`src/rtl/alu_response_checker_chk_fifo.sv`:
```
// Synchronous FIFO holding expected-result entries; head is always visible.
// Pointers carry one extra wrap bit so full and empty are distinguishable.
module chk_fifo #(
  parameter int unsigned WIDTH = 32,
  parameter int unsigned DEPTH = 8
) (
  input  logic             clk,
  input  logic             rst_n,
  input  logic             clr,
  input  logic             push,
  input  logic             pop,
  input  logic [WIDTH-1:0] wdata,
  output logic             full,
  output logic             empty,
  output logic [WIDTH-1:0] head
);

  localparam int unsigned AW = $clog2(DEPTH);

  logic [AW:0]      r_wr_ptr;
  logic [AW:0]      r_rd_ptr;
  logic [WIDTH-1:0] r_mem [DEPTH];
  logic             w_push;
  logic             w_pop;

  assign empty  = (r_wr_ptr == r_rd_ptr);
  assign full   = (r_wr_ptr[AW] != r_rd_ptr[AW]) &&
                  (r_wr_ptr[AW-1:0] == r_rd_ptr[AW-1:0]);
  assign w_push = push && !full;
  assign w_pop  = pop && !empty;
  assign head   = r_mem[r_rd_ptr[AW-1:0]];

  // Pointer update: reset/clear to empty, otherwise advance on push/pop.
  always_ff @(posedge clk) begin
    if (!rst_n) begin
      r_wr_ptr <= '0;
      r_rd_ptr <= '0;
    end else if (clr) begin
      r_wr_ptr <= '0;
      r_rd_ptr <= '0;
    end else begin
      if (w_push) r_wr_ptr <= r_wr_ptr + (AW+1)'(1);
      if (w_pop)  r_rd_ptr <= r_rd_ptr + (AW+1)'(1);
    end
  end

  // Storage write; contents need no reset since pointers gate visibility.
  always_ff @(posedge clk) begin
    if (w_push && !clr) r_mem[r_wr_ptr[AW-1:0]] <= wdata;
  end

endmodule

```
`config.mk`:
```
export PLATFORM = ihp-sg13g2
export DESIGN_NAME = chk_fifo
export DESIGN_NICKNAME = d
export VERILOG_FILES = /design/src/rtl/alu_response_checker_chk_fifo.sv
export SDC_FILE = /design/constraint.sdc
export NUM_CORES = 1
export LEC_CHECK = 0
export BUFFER_PORTS_ARGS = -buffer_cell sg13g2_buf_2
export CORE_ASPECT_RATIO = 0.75
export CORE_UTILIZATION = 55
export CTS_BUF_LIST = sg13g2_buf_16
export DETAILED_ROUTE_END_ITERATION = 10
export GPL_TIMING_DRIVEN = 1
export PLACE_DENSITY = 0.76
export SLEW_MARGIN = 0
export SYNTH_ARGS = -nofsm -noshare
export SYNTH_HDL_FRONTEND = slang
export SYNTH_SLANG_ARGS = --single-unit
```
`constraint.sdc`:
```
create_clock -name clk -period 1.4 [get_ports clk]
set_input_delay 0.28 -clock clk [delete_from_list [all_inputs] [get_ports clk]]
set_output_delay 0.28 -clock clk [all_outputs]
set_load 0.03 [all_outputs]
```
==> summary.md, run 1 <==
| Metric | Value |
|---|---|
| Initial DRC Count | `between 200 and 300` |
| Mapped Cells | `765` |
| Row cnt | `45` |
| Worst hold path class | `in -> reg` |
| Area of the core | `between 0.03 and 0.04 mm²` |
| Drt total wl | `36,000 µm` |
| Area grow syn2layout | `27.9%` |
| RSZ-0062 raised after global routing | `yes` |
| Clock sinks | `267` |
| CTS buffer count | `43` |
| Hold buffers post-CTS | `0` |
| DRC | `0` |
| First-pass GRT wire length | `about 56,000 µm` |
| Mean area per synthesized cell | `29.0 µm²` |
| Max-fanout violation count | `0` |
| Tmin final | `~1500 ps` |
| Tot GR Track Use | `under 10%` |
| Root buf cell | `buf_16` |
| Tapcells | `0` |
| Final Instance Area | `0.0284 mm²` |
| Status | `finished, violations left` |
| CTS H-tree depth | `3` |
| Final ANT Viol Nets | `0` |
| Die Wd | `267 µm` |
| Worst-path cell chain | `buf_16, buf_1, buf_8, mux4_1, mux2_1, buf_4` |
| Reg clk slew, reported paths | `about 30 ps` |
| Number of global-route vias before repair | `slightly below 8k` |
| Die ar. | `0.0558 mm²` |
| Crit path DAT | `1240 ps` |
| Initial antenna violation count | `0` |
| Leakage | `946 nW` |
| Sequential share of power | `a little under three fifths` |
| Via count | `6,794` |
| Area leader, netlist | `dfrbpq_1` |
| Placed Area | `0.0251 mm²` |
| GR Overflow Total | `0` |
| DR vias/cell | `roughly 5.8` |
| Hold WS | `263 ps` |
| Area of the mapped netlist | `0.0222 mm²` |
| Nets | `about 1.2k` |
| Number of synthesis warnings | `1` |
| Top cell type's share of synthesized area | `58.9%` |
| Worst setup margin | `-122 ps` |
| Slowest-stage cell, CP | `mux4_1` |
| CP max FO | `7` |
| DR WL Metal4 | `~140 µm` |
| Sw Ratio | `approximately 16%` |
| Synth unique cells | `26` |
| TritonRoute pass-1 iters | `4` |
| Peak VDD IR | `35.7 mV` |
| Worst Skew | `7.38 ps` |
| CTS max path bufs | `3` |
| CTS tree | `done` |
| Synth top area cells | `dfrbpq_1 (59%), mux2_1 (24%), mux4_1 (11%)` |
| Rel. slew slack | `between 90% and 100%` |
| Critical Path End Type | `output port` |
| Internal power | `around 17 mW` |
| Least-Margin Pin Slew | `186 ps` |
| Pins Over Slew Limit | `0` |
| Final hold vios | `0` |
| Metal2 WL | `19,000 µm` |
| FMAX | `0.657 GHz` |
| Startpoint types | `flop` |
| Initial Util | `between 50 and 60%` |
| Die Ht | `209 µm` |
| Violated checks | `setup timing` |
| Setup violators final | `30` |
| Synthesized flop and latch total | `267` |
| Max-cap viol count | `0` |
| Metal3 WL post-DR | `17,000 µm` |
| Comb pwr share | `6.7%` |
| Seq/Total Area, Yosys | `58.9%` |
| P_sw | `about 3.1 mW` |
| Drt wl/cell | `between 30 and 40 µm` |
| Clock Latency Late Sink | `270 ps` |
| HPWL Detailed | `26,100 µm` |
| Share of post-route cells with drive strength above 1 | `a little under a fifth` |
| N_diodes | `0` |
| Primary FF master, synth | `dfrbpq_1` |
| Ports | `71` |
| RePlAce Congestion | `0.489` |
| Pwr dens | `a little over 700 mW/mm²` |
| Largest net degree at the start of global routing | `9` |
| PortBufs | `70` |
| CP required | `1120 ps` |
| Slowest stage delay, CP | `about 250 ps` |
| CP Class | `reg -> out` |
| Final Cycle Share | `109%` |
| Clock power frac | `between 30 and 40%` |
-- stage by stage --
stage	TNS, ps	cells	setup WS (ps)	power [mW]	utilization (%)
3_3_place_gp	0	1108	59.0	12.4	63.9
5_1_grt	-5480	1175	-208	20.5	72.1
6_report	-2370	1175	-122	20.0	72.1
2_1_floorplan	0	1031	14.4	12.1	-
4_1_cts	-2990	1162	-146	20.0	70.9
3_5_place_dp	0	1108	27.2	12.4	63.9
-- power groups by stage --
| stage | logic [mW] | registers [mW] | clock network, mW |
|---|---|---|---|
| 2_1_floorplan | 0.902 | 11.1 | 0 |
| 5_1_grt | 1.44 | 11.2 | 7.89 |
| 3_3_place_gp | 1.17 | 11.2 | 0 |
| 4_1_cts | 1.28 | 11.1 | 7.59 |
| 6_report | 1.34 | 11.1 | 7.57 |
| 3_5_place_dp | 1.18 | 11.2 | 0 |
-- synthesized netlist by cell type, types with 2 or more instances --
cell      instances
a21oi_1           9
buf_1            49
buf_2            27
buf_4             3
buf_8             8
dfrbpq_1        267
inv_1             3
mux2_1          288
mux4_1           64
nand2_1           4
nand2b_1          2
nand3_1           4
nand3b_1          4
nand4_1           2
nor2_1            2
nor4_1            2
o21ai_1           8
or2_1             2
or3_1             7
xnor2_1           4
-- layout make-up --
cell class	count	area, µm²
tie	267	1940
multi-input combinational	406	8250
timing repair buffer	181	2790
sequential	267	13100
fill	1500	11000
inverter	4	34.5
clock buffer	50	2270
-- state kept, by name, indices dropped and copies added, names as in the netlist, named ones only --
signal	cells
r_mem	256
r_rd_ptr	4
r_wr_ptr	4
-- worst paths after layout --
| path | start | endpoint | slack [ps] | depth (start not counted) |
|---|---|---|---|---|
| max | flop | head[8] | -120 | 6 |
| min | wdata[21] | r_mem[6][21] | 260 | 2 |
| max reg2reg | r_rd_ptr[1] | r_mem[5][11] | 60 | 8 |
| min reg2reg | r_mem[2][30] | r_mem[2][30] | 310 | 1 |
-- metal layers --
metal / GRT usage [%] / up-vias / part of all wire [%]
Metal5: 0 / - / 0
Metal4: 0 / 0 / 0.39
Metal3: 14.7 / 27 / 47
Metal2: 19.8 / 3117 / 53
Metal1: - / 3650 / -
-- cells by family after synthesis --
kind of cell           share of synthesized area (%)
AO/OA/AOI/OAI                                  0.695
XOR/XNOR                                       0.327
buffers and inverters                           3.91
flip-flops                                      58.9
multiplexers                                    34.5
other                                         0.0327
AND/OR/NAND/NOR                                 1.55
-- what timing repair did --
action,4_1_cts,5_1_grt
endpoints found under the setup margin,33,96
hold endpoints to repair,0,0
gates cloned,0,0
pin swaps,1,4
setup buffers,4,14
gates resized for setup,67,46
-- worst max-delay path, delay by kind of cell (launching register included) --
family   cells  cell delay, ps
flops        1             200
buf+inv      4             370
mux          2             400
-- cells in the final DEF (no fill, tap or decap), drive strengths merged --
cell	count
o21ai	8
or2	2
xor2	1
nand3b	4
nor4	3
or3	7
inv	4
nor2	2
a21oi	9
nand2b	2
dfrbpq	267
buf	231
mux4	64
nand3	4
nand2	4
and4	1
nor2b	1
nand4	2
tiehi	267
xnor2	4
mux2	288
(Power assumes the default switching activity.)
==> run 2, diff against run 1 <==
Settings changed: ABC_AREA set to 1, GPL_ROUTABILITY_DRIVEN set to 1, PLACE_DENSITY 0.76 to 0.75.
==> summary.md, run 2 <==
| Metric | Value |
|---|---|
| Primary FF master, synth | `dfrbpq_1` |
| CP Class | `reg -> out` |
| Setup violators final | `32` |
| Top-count cell post-synth | `nand2_1` |
| Die Wd | `between 200 and 300 µm` |
| Status | `finished, violations left` |
| FF-to-FF End | `r_mem[2][2]` |
| Nets | `2,084` |
| CTS max path bufs | `3` |
| Worst hold path class | `in -> reg` |
| Startpoint types | `flop` |
| Worst Skew | `5.23 ps` |
| Initial DRC Count | `roughly 680` |
| Mean area per synthesized cell | `between 15 and 20 µm²` |
| Hold WS | `234 ps` |
| Pins Over Slew Limit | `0` |
| Clock Latency Late Sink | `around 260 ps` |
| Max reg flops | `256` |
| Top cell type's share of synthesized area | `54.0%` |
| First-pass GRT wire length | `a little under 80,000 µm` |
| Die ar. | `~0.06 mm²` |
| Initial Util | `56.4%` |
| HPWL Detailed | `38,000 µm` |
| Row cnt | `47` |
| Placed cells | `around 2.0k` |
| DR vias/cell | `between 5 and 6` |
| Worst path most repeated cell | `buf_8` |
| Initial antenna violation count | `0` |
| Clock power frac | `37.6%` |
| Max-fanout violation count | `0` |
| Clock sinks | `between 200 and 300` |
| Share of post-route cells with drive strength above 1 | `16.2%` |
| Delay-heaviest family, CP | `buffers and inverters` |
| Sequential share of power | `55.0%` |
| Synthesized flop and latch total | `roughly 270` |
| Hold buffers post-CTS | `0` |
| Reg clk slew, reported paths | `20 ps` |
| Slowest stage delay, CP | `approximately 210 ps` |
| Largest net degree at the start of global routing | `9` |
| Max-cap viol count | `0` |
| Tot GR Track Use | `~11%` |
| P_sw | `3.40 mW` |
| DRC | `0` |
| Sw Ratio | `16.8%` |
| Via count | `between 10k and 15k` |
| Placed Area | `~0.028 mm²` |
| Register-to-Register Setup Slack | `40 ps` |
| RePlAce Congestion | `about 0.48` |
| Worst-path cell chain | `inv_4, buf_8, buf_8, buf_2, o21ai_1, o21ai_1, mux2_2, buf_8` |
| Number of synthesis warnings | `1` |
| Leading cell type in the layout, fill and taps excluded | `nand2_1` |
| Commonest cells after routing, fill and taps aside | `nand2_1 (394), o21ai_1 (322), tiehi (267), dfrbpq_1 (259), nand4_1 (128)` |
| GR Overflow Total | `0` |
| Die Ht | `217 µm` |
| Comb pwr share | `7.4%` |
| Pwr dens | `636 mW/mm²` |
| N_diodes | `0` |
| Synth top cells by count | `nand2_1 (403), o21ai_1 (322), dfrbpq_1 (267)` |
| CP required | `1120 ps` |
| Non-Filler Instances | `about 2.1k` |
| Drt total wl | `between 50,000 and 60,000 µm` |
| Worst r2r src | `r_wr_ptr[0]` |
| Origin of the worst min-delay path | `wdata[17]` |
| CTS tree | `done` |
| Root buf cell | `buf_16` |
| Seq/Total Area, Yosys | `54.0%` |
| Area grow syn2layout | `31.3%` |
| Area leader, netlist | `dfrbpq_1` |
| Final ANT Viol Nets | `0` |
| Tmin final | `1530 ps` |
| Final hold vios | `0` |
| Least-Margin Pin Slew | `about 220 ps` |
| Cells on Worst Hold Path | `3` |
| Synth top area cells | `dfrbpq_1 (54%), nand2_1 (12%), o21ai_1 (12%)` |
| Synth unique cells | `20` |
| Crit path DAT | `1250 ps` |
| Worst setup margin | `-135 ps` |
| Leakage | `around 950 nW` |
| Hold EP | `r_mem[1][17]` |
| Number of global-route vias before repair | `11.9k` |
| PortBufs | `70` |
| Violated checks | `setup timing` |
| Slowest-stage cell, CP | `dfrbpq_2` |
| Critical Path End Type | `output port` |
| Internal power | `16.8 mW` |
| Area of the mapped netlist | `0.0242 mm²` |
| CTS buffer count | `43` |
| R2R depth | `11` |
| Final Cycle Share | `110%` |
| Ports | `71` |
| Peak VDD IR | `38.5 mV` |
| FMAX | `0.652 GHz` |
| Tapcells | `0` |
| Worst Path Buf+Inv | `5` |
| Area of the core | `0.0430 mm²` |
| CP max FO | `8` |
| TritonRoute pass-1 iters | `5` |
| Setup tns final | `-2930 ps` |
| Mapped Cells | `1,560` |
| Drt wl/cell | `25.3 µm` |
| Rel. slew slack | `approximately nine tenths` |
| RSZ-0062 raised after global routing | `yes` |
| Final Instance Area | `0.0318 mm²` |
| CTS H-tree depth | `3` |
-- run 2: power by group through the flow --
stage,combinational (mW),clock [mW],sequential [mW]
6_report,1.50,7.59,11.1
5_1_grt,1.64,7.92,11.2
4_1_cts,1.41,7.61,11.1
3_5_place_dp,1.20,0,11.2
3_3_place_gp,1.17,0,11.2
2_1_floorplan,0.824,0,11.1
-- run 2: through the flow --
stage | total power, mW | worst slack (ps) | utilization (%)
after floorplan | 12.0 | 183 | -
after global placement | 12.4 | 44.5 | 64.9
after detailed placement | 12.4 | -138 | 64.9
after CTS | 20.1 | -136 | 72.4
after global routing | 20.7 | -248 | 74.0
final | 20.2 | -135 | 74.0
-- run 2: worst max-delay path by stage --
stage | to | slack (ps) | depth (start not counted)
after detailed placement | r_mem[4][7] | -140 | 9
after CTS | head[12] | -140 | 8
after floorplan | r_mem[0][23] | 180 | 9
after global placement | r_mem[0][21] | 40 | 8
after global routing | head[0] | -250 | 8
final | head[0] | -130 | 8
-- run 2: cell families (layout without fill, tap and decap cells) --
family | Yosys count | count (layout) | share of synthesized area, %
XOR/XNOR | 7 | 7 | 0.419
flip-flops | 267 | 267 | 54.0
other | 1 | 267 | 0.0300
multiplexers | 32 | 32 | 2.40
buffers and inverters | 242 | 468 | 7.81
AND/OR/NAND/NOR | 620 | 620 | 20.7
AO/OA/AOI/OAI | 391 | 391 | 14.6
-- run 2: area by class of cell --
type | instances | area [µm²]
tie | 267 | 1940
sequential | 267 | 13100
inverter | 108 | 599
clock buffer | 50 | 2270
fill | 1860 | 11200
timing repair buffer | 310 | 4510
multi-input combinational | 1050 | 9400
-- run 2: timing repair --
action | 4_1_cts | 5_1_grt
setup buffers | 4 | 9
gates cloned | 0 | 0
pin swaps | 26 | 21
endpoints found under the setup margin | 48 | 231
gates resized for setup | 155 | 97
-- run 2: worst reg2reg max path: cells and delay by family (launching register included) --
family	cells	stage delay, ps
XOR/XNOR	1	110
buffers and inverters	4	430
AND/OR/NAND/NOR	6	510
flip-flops	1	200
-- run 2: routing by layer --
metal	track usage [%]	vias to the layer above	wire, µm
Metal1	-	6179	-
Metal5	0	-	49
Metal3	18.9	360	24000
Metal4	0.142	6	1930
Metal2	25.4	5442	26000
==> run 3, diff against run 2 <==
Settings changed: MAX_ROUTING_LAYER set to Metal4.
==> summary.md, run 3 (synthesis results as in run 2) <==
| Metric | Value |
|---|---|
| Setup violators final | `32` |
| CP max FO | `8` |
| Status | `finished, violations left` |
| CTS max path bufs | `3` |
| Hold buffers post-CTS | `0` |
| HPWL Detailed | `38,000 µm` |
| Worst Skew | `5.13 ps` |
| Initial antenna violation count | `0` |
| Crit path DAT | `~1300 ps` |
| Final core utilization | `74.0%` |
| Tapcells | `0` |
| PortBufs | `70` |
| CTS H-tree depth | `3` |
| Share of post-route cells with drive strength above 1 | `16.1%` |
| Number of global-route vias before repair | `12.0k` |
| CP required | `1120 ps` |
| Placed Area | `0.0279 mm²` |
| Ports | `71` |
| CTS buffer count | `43` |
| Nets | `2,084` |
| Metal3 WL post-DR | `roughly 24,000 µm` |
| Startpoint types | `flop` |
| Drt total wl | `52,000 µm` |
| TritonRoute pass-1 iters | `5` |
| Pwr dens | `635 mW/mm²` |
| Largest net degree at the start of global routing | `9` |
| Initial Util | `between 50% and 60%` |
| DR top layer | `Metal4` |
| Final Cycle Share | `110%` |
| Root buf cell | `buf_16` |
| Via count | `11.9k` |
| Slowest stage delay, CP | `200 ps` |
| CTS tree | `done` |
| Clock Latency Late Sink | `260 ps` |
| Slowest-stage cell, CP | `dfrbpq_2` |
| GR Overflow Total | `0` |
| Clock sinks | `roughly 270` |
| Reg clk slew, reported paths | `about 20 ps` |
| Drt wl/cell | `around 25 µm` |
| Delay-heaviest family, CP | `buffers and inverters` |
| Sequential Area | `0.0131 mm²` |
| Final Instance Area | `0.0318 mm²` |
| Critical Path End Type | `output port` |
| Rel. slew slack | `91.1%` |
| FMAX | `roughly 0.65 GHz` |
| Worst-path cell chain | `inv_4, buf_8, buf_8, buf_2, o21ai_1, o21ai_1, mux2_2, buf_8` |
| CP Class | `reg -> out` |
| First-pass GRT wire length | `79,700 µm` |
| DRC | `0` |
| Final ANT Viol Nets | `0` |
| Die Ht | `217 µm` |
| RePlAce Congestion | `0.591` |
| Least-Margin Pin Slew | `222 ps` |
| DR WL Metal4 | `between 1500 and 2000 µm` |
| N_diodes | `0` |
| Worst Path Buf+Inv | `5` |
| Max reg flops | `256` |
| Pins Over Slew Limit | `0` |
| Max-fanout violation count | `0` |
| DR vias/cell | `5.82` |
| Peak VDD IR | `38.4 mV` |
| Leading cell type in the layout, fill and taps excluded | `nand2_1` |
| Worst path most repeated cell | `buf_8` |
| Area grow syn2layout | `31.3%` |
| Final hold vios | `0` |
| Die Wd | `277 µm` |
| Die ar. | `around 0.06 mm²` |
| Metal2 WL | `about 26,000 µm` |
| Leakage | `946 nW` |
| Hold WS | `234 ps` |
| Fill cell count | `1,858` |
| RSZ-0062 raised after global routing | `yes` |
| Violated checks | `setup timing` |
| Row cnt | `47` |
| Worst hold path class | `in -> reg` |
| Tot GR Track Use | `15.1%` |
| Area of the core | `between 0.04 and 0.05 mm²` |
| Max-cap viol count | `0` |
| Tmin final | `around 1500 ps` |
| Multi-input gate area | `0.00939 mm²` |
| Initial DRC Count | `733` |
| Worst setup margin | `-142 ps` |
| Commonest cells after routing, fill and taps aside | `nand2_1 (395), o21ai_1 (322), tiehi (267), dfrbpq_1 (259), nand4_1 (128)` |
-- run 3: cell count changes in the layout (fill, tap and decap cells not counted) --
cell	previous run	this run
buf_16	59	60
buf_2	102	103
buf_4	32	31
buf_8	92	91
nand2_1	394	395
nand2_2	10	9
-- run 3: worst min-delay path: stages --
cell and delay [ps]:
buf_2 80, nand4_1 50, nand2_1 40
-- run 3: path summary, 6_finish.rpt --
| check | from | end | slack, ps | cells after the start |
|---|---|---|---|---|
| max | flop | head[0] | -140 | 8 |
| min | wdata[17] | r_mem[1][17] | 230 | 3 |
| max reg2reg | r_wr_ptr[0] | r_mem[2][2] | 40 | 11 |
| min reg2reg | r_mem[2][5] | r_mem[2][5] | 280 | 2 |
-- run 3: metal layers --
layer | vias to the layer above | GRT usage (%)
Metal5 | - | -
Metal4 | 0 | 0.0995
Metal3 | 361 | 18.9
Metal2 | 5410 | 25.4
Metal1 | 6170 | -
-- run 3: per-stage QoR --
step,instances,power [mW],setup slack [ps],TNS [ps]
final,2052,20.2,-142,-2910
after global routing,2052,20.7,-246,-6630
after CTS,2043,20.1,-136,-3530
after detailed placement,1989,12.4,-138,-1170
after global placement,1986,12.4,44.5,0
after floorplan,1826,12.0,183,0
-- run 3: what timing repair did --
action                     in CTS  in global routing
resized for setup             155                 96
pin swaps                      26                 20
setup endpoints to repair      48                231
setup buffers                   4                  9
-- run 3: final cells by class --
type,instances,area share [%]
Clock buffer,50,7.13
Inverter,108,1.88
Multi-Input combinational cell,1050,29.5
Sequential cell,267,41.1
Tie cell,267,6.09
Timing Repair Buffer,310,14.2
-- run 3: power breakdown --
| group | internal [mW] | switching, mW |
|---|---|---|
| clock network | 5.19 | 2.39 |
| logic | 0.667 | 0.836 |
| registers | 11.0 | 0.165 |
| total | 16.8 | 3.39 |
